==> src/rtl/riscv_pkg.sv <==
// riscv_pkg: shared BIU size encoding, AHB constants and size/alignment helpers
package riscv_pkg;

   typedef enum logic [2:0] {
      BIU_BYTE  = 3'd0,
      BIU_HWORD = 3'd1,
      BIU_WORD  = 3'd2,
      BIU_DWORD = 3'd3
   } biu_size_t;

   localparam logic [1:0] HTRANS_IDLE   = 2'b00;
   localparam logic [1:0] HTRANS_NONSEQ = 2'b10;

   localparam logic [1:0] HRESP_OKAY  = 2'b00;
   localparam logic [1:0] HRESP_ERROR = 2'b01;
   localparam logic [1:0] HRESP_RETRY = 2'b10;
   localparam logic [1:0] HRESP_SPLIT = 2'b11;

   localparam logic [2:0] HBURST_SINGLE = 3'b000;

   function automatic logic [2:0] biu_size_to_hsize(input biu_size_t s);
      return {1'b0, s[1:0]};
   endfunction

   // DWORD is only legal on a 64-bit bus; otherwise it always faults
   function automatic logic biu_misaligned(input biu_size_t s, input logic [2:0] a, input logic dword_ok);
      return (s[1:0] == 2'd1 && a[0]) ||
             (s[1:0] == 2'd2 && a[1:0] != 2'd0) ||
             (s[1:0] == 2'd3 && (!dword_ok || a != 3'd0));
   endfunction

endpackage

==> src/rtl/riscv_biu_arbiter.sv <==
// riscv_biu_arbiter: picks one requesting client; round-robin when RISCV_BIU_RR_ARB_EN is defined, else fixed priority
module riscv_biu_arbiter #(
   parameter int NPORT = 2,
   localparam int IW = NPORT > 1 ? $clog2(NPORT) : 1
) (
`ifdef RISCV_BIU_RR_ARB_EN
   input  logic             hclk,
   input  logic             hreset,
   input  logic             adv,
   input  logic [IW-1:0]    adv_idx,
`endif
   input  logic [NPORT-1:0] req,
   output logic [NPORT-1:0] grant,
   output logic [IW-1:0]    idx
);

`ifdef RISCV_BIU_RR_ARB_EN
   logic [IW-1:0] ptr;

   // pointer moves just past the client whose transfer finished
   always_ff @(posedge hclk) begin
      ptr <= hreset ? '0 : adv ? (int'(adv_idx) == NPORT-1 ? '0 : adv_idx + 1'b1) : ptr;
   end
`else
   localparam logic [IW-1:0] ptr = '0;
`endif

   // scan downwards so the requester closest to the pointer is the last (winning) assignment
   always_comb begin
      idx = '0;
      for (int k = NPORT-1; k >= 0; k--)
         if (req[(int'(ptr) + k) % NPORT]) idx = IW'((int'(ptr) + k) % NPORT);
      grant = |req ? NPORT'(1) << idx : '0;
   end

endmodule

==> src/rtl/riscv_ahb_mport_biu.sv <==
// riscv_ahb_mport_biu: merges NPORT client ports onto one AHB master (RISCV_BIU_RR_ARB_EN selects round-robin)
module riscv_ahb_mport_biu
   import riscv_pkg::*;
#(
   parameter int         XLEN          = 32,
   parameter int         NPORT         = 2,
   parameter logic [3:0] HPROT_DEFAULT = 4'b0011
) (
   input  logic               hclk,
   input  logic               hreset,
   input  logic [NPORT-1:0]   c_req,
   input  logic [NPORT-1:0]   c_we,
   input  logic [NPORT*XLEN-1:0] c_adr,
   input  logic [NPORT*3-1:0] c_size,
   input  logic [NPORT*XLEN-1:0] c_d,
   output logic [XLEN-1:0]    c_q,
   output logic [NPORT-1:0]   c_ack,
   output logic [NPORT-1:0]   c_err,
   output logic               c_misaligned,
   output logic               hbusreq,
   input  logic               hgrant,
   output logic [XLEN-1:0]    haddr,
   output logic [1:0]         htrans,
   output logic [2:0]         hsize,
   output logic [2:0]         hburst,
   output logic [3:0]         hprot,
   output logic               hwrite,
   output logic [XLEN-1:0]    hwdata,
   output logic               hmasterlock,
   input  logic               hready,
   input  logic [XLEN-1:0]    hrdata,
   input  logic [1:0]         hresp
);

   localparam int IW = NPORT > 1 ? $clog2(NPORT) : 1;

   typedef enum logic [2:0] {S_IDLE, S_REQ, S_ADDR, S_DATA, S_ERR2} state_t;

   state_t           state;
   logic [IW-1:0]    w, gidx;
   logic [NPORT-1:0] gnt, w_oh, err_r;
   logic             l_we, mis_r, win_mis, ok_done;
   logic [XLEN-1:0]  l_adr, l_d, win_adr;
   biu_size_t        l_size, win_size;

   riscv_biu_arbiter #(.NPORT(NPORT)) u_arb (
`ifdef RISCV_BIU_RR_ARB_EN
      .hclk    (hclk),
      .hreset  (hreset),
      .adv     (((state == S_DATA || state == S_ERR2) && hready) ||
                (state == S_IDLE && |c_req && !(|err_r) && win_mis)),
      .adv_idx ((state == S_IDLE) ? gidx : w),
`endif
      .req     (c_req),
      .grant   (gnt),
      .idx     (gidx)
   );

   assign hburst      = HBURST_SINGLE;
   assign hprot       = HPROT_DEFAULT;
   assign hmasterlock = 1'b0;
   assign w_oh        = NPORT'(1) << w;
   assign ok_done     = state == S_DATA && hready && hresp == HRESP_OKAY;
   assign c_ack       = ok_done ? w_oh : '0;
   assign c_q         = ok_done ? hrdata : '0;
   assign c_err       = err_r;
   assign c_misaligned = mis_r;

   // view of the current arbitration winner's request
   always_comb begin
      win_adr  = c_adr[int'(gidx)*XLEN +: XLEN];
      win_size = biu_size_t'(c_size[int'(gidx)*3 +: 3]);
      win_mis  = biu_misaligned(win_size, win_adr[2:0], XLEN == 64);
   end

   // transfer sequencer; error pulses are registered so the client sees them one cycle later
   always_ff @(posedge hclk) begin
      if (hreset) begin
         state   <= S_IDLE;
         hbusreq <= 1'b0;
         htrans  <= HTRANS_IDLE;
         haddr   <= '0;
         hsize   <= '0;
         hwrite  <= 1'b0;
         hwdata  <= '0;
         err_r   <= '0;
         mis_r   <= 1'b0;
         w       <= '0;
         l_we    <= 1'b0;
         l_adr   <= '0;
         l_size  <= BIU_BYTE;
         l_d     <= '0;
      end else begin
         err_r <= '0;
         mis_r <= 1'b0;
         case (state)
            S_IDLE:
               if (|c_req && !(|err_r)) begin
                  w      <= gidx;
                  l_we   <= c_we[gidx];
                  l_adr  <= win_adr;
                  l_size <= win_size;
                  l_d    <= c_d[int'(gidx)*XLEN +: XLEN];
                  if (win_mis) begin
                     err_r <= gnt;
                     mis_r <= 1'b1;
                  end else begin
                     state   <= S_REQ;
                     hbusreq <= 1'b1;
                  end
               end
            S_REQ:
               if (!c_req[w]) begin
                  state   <= S_IDLE;
                  hbusreq <= 1'b0;
               end else if (hgrant && hready) begin
                  state  <= S_ADDR;
                  htrans <= HTRANS_NONSEQ;
                  haddr  <= l_adr;
                  hsize  <= biu_size_to_hsize(l_size);
                  hwrite <= l_we;
               end
            S_ADDR:
               if (hready) begin
                  htrans <= HTRANS_IDLE;
                  if (hgrant) begin
                     state   <= S_DATA;
                     hbusreq <= 1'b0;
                     hwdata  <= l_d;
                  end else
                     state <= S_REQ;
               end
            S_DATA:
               if (hready) begin
                  state <= S_IDLE;
                  if (hresp != HRESP_OKAY) err_r <= w_oh;
               end else if (hresp == HRESP_ERROR)
                  state <= S_ERR2;
               else if (hresp == HRESP_RETRY || hresp == HRESP_SPLIT) begin
                  state   <= S_REQ;
                  hbusreq <= 1'b1;
               end
            S_ERR2:
               if (hready) begin
                  state <= S_IDLE;
                  err_r <= w_oh;
               end
            default: state <= S_IDLE;
         endcase
      end
   end

endmodule

==> config.mk <==
export PLATFORM = ihp-sg13g2
export DESIGN_NAME = riscv_ahb_mport_biu
export DESIGN_NICKNAME = d
export VERILOG_FILES = /design/src/rtl/riscv_pkg.sv /design/src/rtl/riscv_biu_arbiter.sv /design/src/rtl/riscv_ahb_mport_biu.sv
export SDC_FILE = /design/constraint.sdc
export NUM_CORES = 1
export LEC_CHECK = 0
export BUFFER_PORTS_ARGS = -buffer_cell sg13g2_buf_2
export CAP_MARGIN = 10
export CORE_MARGIN = 25
export CORE_UTILIZATION = 46
export CTS_CLUSTER_SIZE = 6
export DETAILED_ROUTE_END_ITERATION = 16
export GPL_TIMING_DRIVEN = 0
export PLACE_DENSITY = 0.85
export SETUP_SLACK_MARGIN = 0.5
export SLEW_MARGIN = 20
export SYNTH_ARGS = -nofsm -noshare
export SYNTH_HDL_FRONTEND = slang
export SYNTH_SLANG_ARGS = --single-unit
==> constraint.sdc <==
create_clock -name hclk -period 1.12 [get_ports hclk]
set_clock_uncertainty 0.05 [all_clocks]
set_input_delay 0 -clock hclk [delete_from_list [all_inputs] [get_ports hclk]]
set_output_delay 0 -clock hclk [all_outputs]
set_load 0.05 [all_outputs]
==> flow_metrics.env, run 1 <==
export IMPL_synth_simple_area_share_pct=25.0
export IMPL_ios=292
export IMPL_dieWidth_um=219
export IMPL_port_buffers=277
export IMPL_grt_worst_setup_endpoint="c_err[0]$_SDFF_PP0_/D"
export IMPL_endpoint_type="register input"
export IMPL_synth_warnings=1
export IMPL_gp_congestion=0.591
export IMPL_start_util_pct=47.0
export IMPL_postSynthAreaPerCell_sq_um=16.5
export IMPL_stop_stage="global routing (5_1_grt)"
export IMPL_syn_cell_area_sq_um=13200
export IMPL_synth_xor_area_share_pct=0
export IMPL_synth_mux_area_share_pct=9.63
export IMPL_clockRootBuffer="buf_8"
export IMPL_grt_antenna_before_repair=0
export IMPL_status="stopped before the end"
export IMPL_ys_ff_latch=143
export IMPL_grt_max_degree=17
export IMPL_numCtsBuffers=49
export IMPL_synthDistinctLibCells=29
export IMPL_error="[ERROR DPL-0033] detailed placement checks failed during check placement."
export IMPL_htree_levels=5
export IMPL_placementRows=44
export IMPL_die_h_um=219
export IMPL_synth_comb_area_leader="simple AND/OR/NAND/NOR gates"
export IMPL_synth_compound_area_share_pct=6.25
export IMPL_dp_hpwl_mm=30.2
export IMPL_ys_seq_area_share_pct=53.1
export IMPL_netlist_instances=798
export IMPL_cts_buffer_depth=3
export IMPL_cts_sinks=143
through the flow:
step | cell area, sq um | std cells | worst slack [ns] | hold slack, ns
after floorplan | 14600 | 949 | -0.0223 | 0.0551
after global placement | 17100 | 1226 | -0.239 | 0.154
after detailed placement | 17500 | 1282 | -0.774 | 0.155
after CTS | 25900 | 1572 | -0.363 | -0.115
synth_stat cells, drive strengths merged:
| library cell | count | area [sq um] |
|---|---|---|
| nand2 | 144 | 1050 |
| dfrbpq | 143 | 7010 |
| nor2 | 143 | 1040 |
| buf | 74 | 738 |
| a21oi | 73 | 668 |
| nor3 | 71 | 644 |
| mux2 | 70 | 1270 |
| and2 | 37 | 336 |
| inv | 7 | 39.9 |
| a221oi | 5 | 72.6 |
| nand3 | 5 | 45.4 |
| o21ai | 5 | 45.4 |
| nor2b | 4 | 39.9 |
| a21o | 3 | 38.1 |
| nand2b | 3 | 27.2 |
| nor4 | 3 | 43.5 |
| and3 | 2 | 25.4 |
| nand4 | 2 | 21.8 |
| nand3b | 1 | 12.7 |
| or3 | 1 | 12.7 |
| tiehi | 1 | 7.26 |
| tielo | 1 | 7.26 |
timing repair:
item,CTS
setup endpoints to repair,249
setup buffers,91
endpoints found under the hold margin,74
pin swaps,93
hold buffers,135
gates resized for setup,564
logic make-up after synthesis:
family | after synthesis
DFF | 143
other | 2
and+or+nand+nor | 416
muxes | 70
AOI/OAI and AO/OA | 86
buffers and inverters | 81
==> inputs of run 2 (changes only) <==
--- a/config.mk
+++ b/config.mk
@@ -8,12 +8,10 @@
 export BUFFER_PORTS_ARGS = -buffer_cell sg13g2_buf_2
 export CAP_MARGIN = 10
 export CORE_MARGIN = 25
-export CORE_UTILIZATION = 46
-export CTS_CLUSTER_SIZE = 6
+export CORE_UTILIZATION = 38
 export DETAILED_ROUTE_END_ITERATION = 16
 export GPL_TIMING_DRIVEN = 0
-export PLACE_DENSITY = 0.85
-export SETUP_SLACK_MARGIN = 0.5
+export PLACE_DENSITY_LB_ADDON = 0.15
 export SLEW_MARGIN = 20
 export SYNTH_ARGS = -nofsm -noshare
 export SYNTH_HDL_FRONTEND = slang
==> constraint.sdc (replaced) <==
create_clock -name hclk -period 1.46 [get_ports hclk]
set_clock_uncertainty 0.05 [all_clocks]
set_input_delay 0 -clock hclk [delete_from_list [all_inputs] [get_ports hclk]]
set_output_delay 0 -clock hclk [all_outputs]
set_load 0.05 [all_outputs]
==> run 2 against run 1 <==
- the flow now finishes, with violations (max-fanout violations, negative setup slack)
- synthesized area stayed put
- synthesized cell count is the same
==> flow_metrics.env, run 2 <==
export IMPL_fin_util_pct=65.9
export IMPL_drive_gt1_share_pct=27.4
export IMPL_clock_latency_ns=0.37
export IMPL_htree_levels=5
export IMPL_start_util_pct=39.1
export IMPL_p_total_mw=14.6
export IMPL_drc=0
export IMPL_area_delta_synth_final_pct=68.4
export IMPL_syn_cell_area_sq_um=13200
export IMPL_fin_crit_ns=1.48
export IMPL_layout_common_cells="buf_2 (273), tiehi (145), nor2_1 (142)"
export IMPL_placed_area_sq_um=17200
export IMPL_antenna_left=0
export IMPL_placementRows=48
export IMPL_worstSetupPathType="flip-flop to output port"
export IMPL_clockRootBuffer="buf_8"
export IMPL_via_count=7670
export IMPL_ys_top_cells_by_area="dfrbpq_1 (53%), mux2_1 (9.6%), nand2_1 (7.9%), nor2_1 (7.9%), a21oi_1 (5.0%)"
export IMPL_die_h_um=236
export IMPL_cts_buffer_depth=3
export IMPL_finalMaxSlewViolations=0
export IMPL_synth_most_common_cell="nand2_1"
export IMPL_rsz0062_at_grt="yes"
export IMPL_finalSetupTns_ns=-0.0644
export IMPL_multi_input_area_sq_um=5430
export IMPL_synthDistinctLibCells=29
export IMPL_wire_per_inst_um=28.2
export IMPL_violations="max-fanout violations, negative setup slack"
export IMPL_die_area_sq_um=55800
export IMPL_synth_warnings=1
export IMPL_ys_seq_area_share_pct=53.1
export IMPL_grt_pass1_wl_mm=61.3
export IMPL_fillCellCount=1626
export IMPL_routed_via_density=5.06
export IMPL_routed_wl_mm=42.8
export IMPL_synth_top_cells_by_count="nand2_1 (144), dfrbpq_1 (143), nor2_1 (143)"
export IMPL_drtPass1Iterations=4
export IMPL_hp_class="input port to flip-flop"
export IMPL_timing_max_cap_violations=0
export IMPL_cp_arrival_ns=1.43
export IMPL_cts_sinks=143
export IMPL_fmax_ghz=0.677
export IMPL_ys_ff_latch=143
export IMPL_drv_fanout=1
export IMPL_ios=292
export IMPL_dieWidth_um=236
export IMPL_fin_hold_ws_ns=0.0377
export IMPL_coreArea_sq_um=33700
export IMPL_netSwitchingPower_mw=3.44
export IMPL_path_clk_slew_ns=0.03
export IMPL_ir_drop_v=0.0349
export IMPL_postSynthAreaPerCell_sq_um=16.5
export IMPL_critPathMaxFanout=8
export IMPL_port_buffers=277
export IMPL_final_area_sq_um=22200
export IMPL_numCtsBuffers=49
export IMPL_n_tap_cell=0
export IMPL_p_seq_share_pct=45.4
export IMPL_n_antenna_cell=0
export IMPL_p_leak_nw=928
export IMPL_finalCritPeriodShare_pct=101
export IMPL_end_kind="output port"
export IMPL_switching_share_pct=23.6
export IMPL_setup_ws_ns=-0.0182
export IMPL_start_kind="flip-flop"
export IMPL_drtIter0Drc=443
export IMPL_worst_slew_pin_slew_ns=0.288
export IMPL_status="complete, but fails checks"
export IMPL_dp_hpwl_mm=31.1
export IMPL_cts_tree="built"
export IMPL_grt_max_degree=17
export IMPL_grt_total_usage_pct=9.94
export IMPL_cp_required_ns=1.41
export IMPL_overflow=0
export IMPL_mostFrequentLayoutCell="buf_2"
export IMPL_grt_antenna_before_repair=0
export IMPL_pwr_density_cell_nw_per_um2=658
export IMPL_gp_congestion=0.608
export IMPL_setup_viol=8
export IMPL_hold_viol_final=0
export IMPL_synthFlopType="dfrbpq_1"
export IMPL_ff_latch_area_sq_um=7010
export IMPL_relSlewSlack_pct=88.5
export IMPL_p_int_mw=11.2
export IMPL_synth_area_leader_cell="dfrbpq_1"
export IMPL_synth_top_area_share_pct=53.1
export IMPL_combPwrFrac_pct=22.2
export IMPL_netlist_instances=798
export IMPL_power_frac_clock_pct=32.4
export IMPL_grt_pass1_vias=8177
export IMPL_nets=1678
## run 2: worst max-delay path, cell delays in order, from the launching register on
cell and delay, ns:
dfrbpq_1 0.18, buf_8 0.08, nand3b_1 0.11, nor2b_1 0.09
and2_2 0.19, buf_8 0.11, buf_16 0.07, and2_1 0.11
buf_8 0.10
## run 2: layer usage
layer   routed length (um)  GRT usage, %  share of wire [%]
Metal3               18200          15.6                 43
Metal4                 952        0.0787                2.2
Metal2               23600          25.0                 55
Metal5                   0             0                  0
## run 2: power by group through the flow
stage	logic, mW	registers, mW	clock network [mW]
global placement	2.46	6.66	0
global route	3.59	6.70	4.96
finish	3.24	6.64	4.72
CTS	3.04	6.64	4.75
floorplan	1.66	6.72	0
detailed placement	2.67	6.67	0
## run 2: per-stage QoR
step | setup WS, ns | std cells
after CTS | -0.0480 | 1501
after global placement | 0.107 | 1226
after detailed placement | -0.578 | 1282
after floorplan | 0.306 | 949
final | -0.0182 | 1515
after global routing | -0.139 | 1515
## run 2: timing repair
item / 4_1_cts / 5_1_grt
endpoints found under the hold margin: 81 / 2
gates resized for setup: 93 / 57
hold buffers: 142 / 1
pin swaps: 7 / 36
setup endpoints to repair: 118 / 125
setup buffers: 14 / 19
## run 2: final cells by class
class	instances	area share, %
timing repair buffer	504	28.0
sequential	143	31.6
multi-input combinational	572	24.5
tie	153	5.00
inverter	7	0.180
clock inverter	15	0.368
clock buffer	49	6.77
buffer	72	3.58
## run 2: cell families after synthesis
logic type	share of synthesized area, %
other	0.110
buffers and inverters	5.90
muxes	9.63
and+or+nand+nor	25.0
AOI/OAI and AO/OA	6.25
DFF	53.1
## run 2: final timing paths
check	from	cells after the start	endpoint	slack [ns]
hold reg to reg	hbusreq$_SDFFE_PP0P_	2	hbusreq$_SDFFE_PP0P_	0.23
hold / removal	c_size[3]	5	c_misaligned$_SDFF_PP0_	0.04
setup reg to reg	state[1]$_SDFFE_PP0P_	11	state[0]$_SDFFE_PP0P_	0.01
setup / recovery	state[1]$_SDFFE_PP0P_	8	c_q[30]	-0.02
Note: power is estimated with default switching activity, not from simulation.
==> inputs of run 3 (changes only) <==
--- a/config.mk
+++ b/config.mk
@@ -7,12 +7,14 @@
 export LEC_CHECK = 0
 export BUFFER_PORTS_ARGS = -buffer_cell sg13g2_buf_2
 export CAP_MARGIN = 10
+export CELL_PAD_IN_SITES_DETAIL_PLACEMENT = 1
+export CELL_PAD_IN_SITES_GLOBAL_PLACEMENT = 1
 export CORE_MARGIN = 25
 export CORE_UTILIZATION = 38
 export DETAILED_ROUTE_END_ITERATION = 16
 export GPL_TIMING_DRIVEN = 0
 export PLACE_DENSITY_LB_ADDON = 0.15
-export SLEW_MARGIN = 20
+export SLEW_MARGIN = 0
 export SYNTH_ARGS = -nofsm -noshare
 export SYNTH_HDL_FRONTEND = slang
 export SYNTH_SLANG_ARGS = --single-unit
==> run 3 against run 2 <==
- the run still ends with max-fanout violations, negative setup slack unresolved
- maximum frequency shrank 2.0%
- cell area is essentially flat
- clock power grew 1%
- via count grew 2.0%
- die area is the same
- non-clock buffer count shrank 6
- sequential power is essentially flat
- flip-flop and latch count is the same
- register-to-register slack is essentially flat
- count of clock-buffer cells in the layout is the same
- largest power group unchanged
==> flow_metrics.env, run 3 (synthesis results as in run 2) <==
export IMPL_wire_per_inst_um=32.1
export IMPL_cts_tree="built"
export IMPL_numCtsBuffers=49
export IMPL_pwr_density_cell_nw_per_um2=670
export IMPL_routed_via_density=5.18
export IMPL_fillCellCount=2147
export IMPL_setup_ws_ns=-0.0481
export IMPL_path_clk_slew_ns=0.02
export IMPL_ios=292
export IMPL_layout_common_cells="buf_2 (270), tiehi (145), nor2_1 (141), dlygate4sd3_1 (141), dfrbpq_1 (140)"
export IMPL_grt_total_usage_pct=11.2
export IMPL_drtPass1Iterations=4
export IMPL_grt_max_degree=17
export IMPL_start_util_pct=39.1
export IMPL_drc=0
export IMPL_n_tap_cell=0
export IMPL_grt_antenna_before_repair=0
export IMPL_critPathMaxFanout=5
export IMPL_gp_congestion=0.590
export IMPL_violations="max-fanout violations, negative setup slack"
export IMPL_placementRows=48
export IMPL_dp_hpwl_mm=33.5
export IMPL_finalMaxSlewViolations=0
export IMPL_metal2_usage_pct=29.2
export IMPL_area_delta_synth_final_pct=68.5
export IMPL_clockRootBuffer="buf_8"
export IMPL_clock_latency_ns=0.37
export IMPL_grt_metal3_usage_pct=16.4
export IMPL_worstSetupPathType="flip-flop to output port"
export IMPL_rsz0062_at_grt="yes"
export IMPL_hold_viol_final=0
export IMPL_ff_latch_area_sq_um=7010
export IMPL_combPwrFrac_pct=23.1
export IMPL_switching_share_pct=24.6
export IMPL_timing_max_cap_violations=0
export IMPL_final_area_sq_um=22200
export IMPL_fmax_ghz=0.663
export IMPL_via_count=7821
export IMPL_p_leak_nw=762
export IMPL_grt_pass1_vias=8559
export IMPL_die_h_um=236
export IMPL_htree_levels=5
export IMPL_n_antenna_cell=0
export IMPL_coreArea_sq_um=33700
export IMPL_cts_sinks=143
export IMPL_cts_buffer_depth=3
export IMPL_p_int_mw=11.2
export IMPL_drive_gt1_share_pct=28.0
export IMPL_p_total_mw=14.9
export IMPL_hp_class="input port to flip-flop"
export IMPL_grt_pass1_wl_mm=68.8
export IMPL_die_area_sq_um=55800
export IMPL_port_buffers=277
export IMPL_netSwitchingPower_mw=3.66
export IMPL_cp_arrival_ns=1.46
export IMPL_fin_crit_ns=1.51
export IMPL_dieWidth_um=236
export IMPL_overflow=0
export IMPL_use_metal4_pct=0.614
export IMPL_mostFrequentLayoutCell="buf_2"
export IMPL_cp_required_ns=1.41
export IMPL_finalCritPeriodShare_pct=103
export IMPL_p_seq_share_pct=44.8
export IMPL_status="complete, but fails checks"
export IMPL_multi_input_area_sq_um=5480
export IMPL_start_kind="flip-flop"
export IMPL_routed_wl_mm=48.5
export IMPL_relSlewSlack_pct=89.5
export IMPL_end_kind="output port"
export IMPL_setup_viol=24
export IMPL_ir_drop_v=0.0126
export IMPL_nets=1672
export IMPL_power_frac_clock_pct=32.2
export IMPL_drtIter0Drc=430
export IMPL_busiest_layer="Metal2"
export IMPL_placed_area_sq_um=17200
export IMPL_fin_util_pct=65.9
export IMPL_worst_slew_pin_slew_ns=0.262
export IMPL_drv_fanout=1
export IMPL_finalSetupTns_ns=-0.381
export IMPL_antenna_left=0
[run 3: cell count changes in the layout (fill, tap and decap cells not counted), moves of 2 or more]
cell and delta:
a21oi_1 -3, a21oi_2 +3, buf_1 -4, buf_2 -3
nand2_1 -2, nand2_2 +2, nor3_1 -2, nor3_2 +2
[run 3: path summary, 6_finish.rpt]
| kind | startpoint | slack [ns] | end | cells after the start |
|---|---|---|---|---|
| worst max register to register | w$_SDFFE_PP0P_ | 0 | haddr[30]$_SDFFE_PP0P_ | 10 |
| worst max-delay path | state[2]$_SDFFE_PP0P_ | -0.05 | c_q[31] | 8 |
| worst min register to register | hbusreq$_SDFFE_PP0P_ | 0.23 | hbusreq$_SDFFE_PP0P_ | 2 |
| worst min-delay path | c_size[3] | 0.03 | c_misaligned$_SDFF_PP0_ | 5 |
[run 3: cell type report]
cell class	instances	share of cell area, %
flip-flops and latches	143	31.6
repair buffers	497	27.8
multi-input cells	572	24.7
clock buffers	49	6.77
tie cells	153	5.00
plain buffers	73	3.67
clock inverters	15	0.368
inverters	7	0.188
[run 3: power by group through the flow]
stage / combinational, mW / clock, mW / sequential [mW]
3_3_place_gp: 2.49 / 0 / 6.66
4_1_cts: 3.17 / 4.78 / 6.64
3_5_place_dp: 2.74 / 0 / 6.68
2_1_floorplan: 1.66 / 0 / 6.72
5_1_grt: 3.76 / 5.03 / 6.72
6_report: 3.43 / 4.79 / 6.66
[run 3: routing by layer]
metal | up-vias | routed length, um | share of wire [%]
Metal2 | 3668 | 27000 | 56
Metal3 | 156 | 19600 | 41
Metal5 | - | 0 | 0
Metal4 | 0 | 1760 | 3.6
Metal1 | 3997 | - | -
[run 3: timing repair]
item	CTS	global route
hold buffers	142	1
endpoints found under the hold margin	76	2
pin swaps	7	25
gates resized for setup	83	79
endpoints found under the setup margin	124	106
setup buffers	12	11
[run 3: critical path, stage by stage, from the launching register on]
cell      delay (ns)
dfrbpq_1        0.18
buf_8           0.08
nand3b_1        0.14
nor2b_1         0.10
and2_2          0.18
buf_1           0.10
buf_1           0.07
and2_1          0.13
buf_8           0.11
[run 3: through the flow]
step,instances,setup slack (ns),hold slack (ns)
finish,1509,-0.0481,0.0269
global route,1509,-0.168,0.0407
CTS,1499,-0.0274,0.0297
detailed placement,1282,-0.442,0.154
global placement,1226,0.106,0.147
floorplan,949,0.306,0.0551
==> inputs of run 4 (changes only) <==
--- a/config.mk
+++ b/config.mk
@@ -5,7 +5,7 @@
 export SDC_FILE = /design/constraint.sdc
 export NUM_CORES = 1
 export LEC_CHECK = 0
-export BUFFER_PORTS_ARGS = -buffer_cell sg13g2_buf_2
+export BUFFER_PORTS_ARGS = -buffer_cell sg13g2_buf_4
 export CAP_MARGIN = 10
 export CELL_PAD_IN_SITES_DETAIL_PLACEMENT = 1
 export CELL_PAD_IN_SITES_GLOBAL_PLACEMENT = 1
@@ -13,7 +13,7 @@
 export CORE_UTILIZATION = 38
 export DETAILED_ROUTE_END_ITERATION = 16
 export GPL_TIMING_DRIVEN = 0
-export PLACE_DENSITY_LB_ADDON = 0.15
+export PLACE_DENSITY = 0.78
 export SLEW_MARGIN = 0
 export SYNTH_ARGS = -nofsm -noshare
 export SYNTH_HDL_FRONTEND = slang
==> run 4 against run 3 <==
- critical path type unchanged
- highest routed layer unchanged
- clock power rose by 2%
- register-to-register slack lost 0.09 ns
- the run still ends with max-fanout violations, negative setup slack unresolved
- maximum frequency down 6.0%
- non-clock buffer count up 12
==> flow_metrics.env, run 4 (synthesis results as in run 2) <==
export IMPL_status="complete, but fails checks"
export IMPL_violations="max-fanout violations, negative setup slack"
export IMPL_worstSetupPathType="flip-flop to output port"
export IMPL_n_tap_cell=0
export IMPL_min_from="c_size[3]"
export IMPL_grt_total_usage_pct=12.1
export IMPL_rsz0062_at_grt="yes"
export IMPL_critPathMaxFanout=8
export IMPL_drtPass1Iterations=5
export IMPL_whs_path_depth=5
export IMPL_clockRootBuffer="buf_8"
export IMPL_cp_arrival_ns=1.55
export IMPL_drtIter0Drc=753
export IMPL_overflow=0
export IMPL_n_antenna_cell=0
export IMPL_finalCritPeriodShare_pct=110
export IMPL_start_util_pct=39.1
export IMPL_area_delta_synth_final_pct=83.7
export IMPL_placementRows=48
export IMPL_dieWidth_um=236
export IMPL_die_h_um=236
export IMPL_mostFrequentLayoutCell="buf_4"
export IMPL_cts_buffer_depth=3
export IMPL_numCtsBuffers=49
export IMPL_final_cells=1521
export IMPL_cts_sinks=143
export IMPL_wire_per_inst_um=37.7
export IMPL_port_buffers=277
export IMPL_fin_crit_ns=1.60
export IMPL_ir_drop_v=0.0219
export IMPL_relSlewSlack_pct=88.9
export IMPL_final_area_sq_um=24200
export IMPL_end_kind="output port"
export IMPL_p_leak_nw=678
export IMPL_drv_fanout=1
export IMPL_cts_tree="built"
export IMPL_grt_max_degree=17
export IMPL_start_kind="flip-flop"
export IMPL_dp_cells=1282
export IMPL_hp_class="input port to flip-flop"
export IMPL_nets=1684
export IMPL_setup_ws_ns=-0.145
export IMPL_path_clk_slew_ns=0.03
export IMPL_min_to="c_misaligned$_SDFF_PP0_"
export IMPL_rrSetupSlack_ns=-0.09
export IMPL_cp_required_ns=1.41
export IMPL_worst_slew_pin_slew_ns=0.279
export IMPL_clock_latency_ns=0.38
export IMPL_r2r_start="state[1]$_SDFFE_PP0P_"
export IMPL_hold_viol_final=0
export IMPL_grt_pass1_vias=8784
export IMPL_routed_via_density=5.71
export IMPL_antenna_left=0
export IMPL_die_area_sq_um=55800
export IMPL_fin_util_pct=71.8
export IMPL_grt_pass1_wl_mm=73.8
export IMPL_dp_hpwl_mm=34.4
export IMPL_finalMaxSlewViolations=0
export IMPL_coreArea_sq_um=33700
export IMPL_ios=292
export IMPL_fmax_ghz=0.623
export IMPL_routed_wl_mm=57.4
export IMPL_r2r_cells=12
export IMPL_grt_antenna_before_repair=0
export IMPL_setup_viol=61
export IMPL_fillCellCount=2048
export IMPL_gp_congestion=0.599
export IMPL_pwr_density_cell_nw_per_um2=665
export IMPL_drc=0
export IMPL_via_count=8684
export IMPL_htree_levels=5
export IMPL_placed_area_sq_um=18700
export IMPL_layout_common_cells="buf_4 (267), tiehi (145), dlygate4sd3_1 (141)"
export IMPL_r2r_end="l_adr[28]$_SDFFE_PP0P_"
export IMPL_p_total_mw=16.1
export IMPL_dp_slack_ns=-0.482
export IMPL_timing_max_cap_violations=0
export IMPL_drive_gt1_share_pct=32.3
run 4: cell types whose count changed in the layout (fill, tap and decap cells not counted), moves of 12 or more:
cell     delta
nor3_1     -15
buf_4     +249
buf_2     -243
nor2_2     +13
nor3_2     +15
nor2_1     -13
nand2_1    -12
nand2_2    +12
run 4: worst max-delay path, stage by stage, from the launching register on:
cell and delay, ns:
dfrbpq_1 0.20, buf_8 0.08, nand3b_1 0.12, nor2b_1 0.12, buf_1 0.10, and2_2 0.16, buf_8 0.11, buf_16 0.07
and2_1 0.11, buf_8 0.10
run 4: report_power, final:
group          internal (mW)  switching, mW  total [mW]
clock                   3.28           1.59        4.87
combinational           2.16           2.33        4.49
sequential              6.38          0.347        6.73
run 4: metrics by stage:
stage | setup TNS [ns] | hold slack, ns
after floorplan | 0 | 0.0551
after global placement | 0 | 0.134
after detailed placement | -19.67 | 0.144
after CTS | -0.533 | 0.0310
after global routing | -13.35 | 0.0451
final | -4.58 | 0.0514
run 4: metal layers:
metal	global-route usage, %	wire length [um]	vias to the layer above	share of wire (%)
Metal5	0	0	-	0
Metal4	0.606	3290	0	5.7
Metal3	17.0	21600	367	38
Metal2	32.7	32500	4288	57
Metal1	-	-	4029	-
run 4: how the worst max path moves through the flow:
stage / start / depth (start not counted) / end
2_1_floorplan: w$_SDFFE_PP0P_ / 8 / haddr[24]$_SDFFE_PP0P_
3_3_place_gp: state[2]$_SDFFE_PP0P_ / 8 / l_adr[26]$_SDFFE_PP0P_
3_5_place_dp: c_req[1] / 11 / l_adr[27]$_SDFFE_PP0P_
4_1_cts: state[2]$_SDFFE_PP0P_ / 15 / state[0]$_SDFFE_PP0P_
5_1_grt: state[1]$_SDFFE_PP0P_ / 9 / c_q[11]
6_report: state[1]$_SDFFE_PP0P_ / 9 / c_q[29]
run 4: cell type report:
cell class | instances | area [sq um] | share of cell area [%]
multi-input cells | 572 | 5740 | 23.7
clock buffers | 49 | 1500 | 6.21
tie cells | 153 | 1110 | 4.59
inverters | 7 | 43.5 | 0.180
repair buffers | 512 | 7840 | 32.4
plain buffers | 70 | 876 | 3.62
clock inverters | 15 | 81.6 | 0.337
flip-flops and latches | 143 | 7010 | 29.0
run 4: repair_timing:
action / in CTS / in global routing
setup buffers: 21 / 20
pin swaps: 33 / 29
setup endpoints to repair: 125 / 147
hold buffers: 141 / 0
endpoints found under the hold margin: 79 / 0
resized for setup: 76 / 140
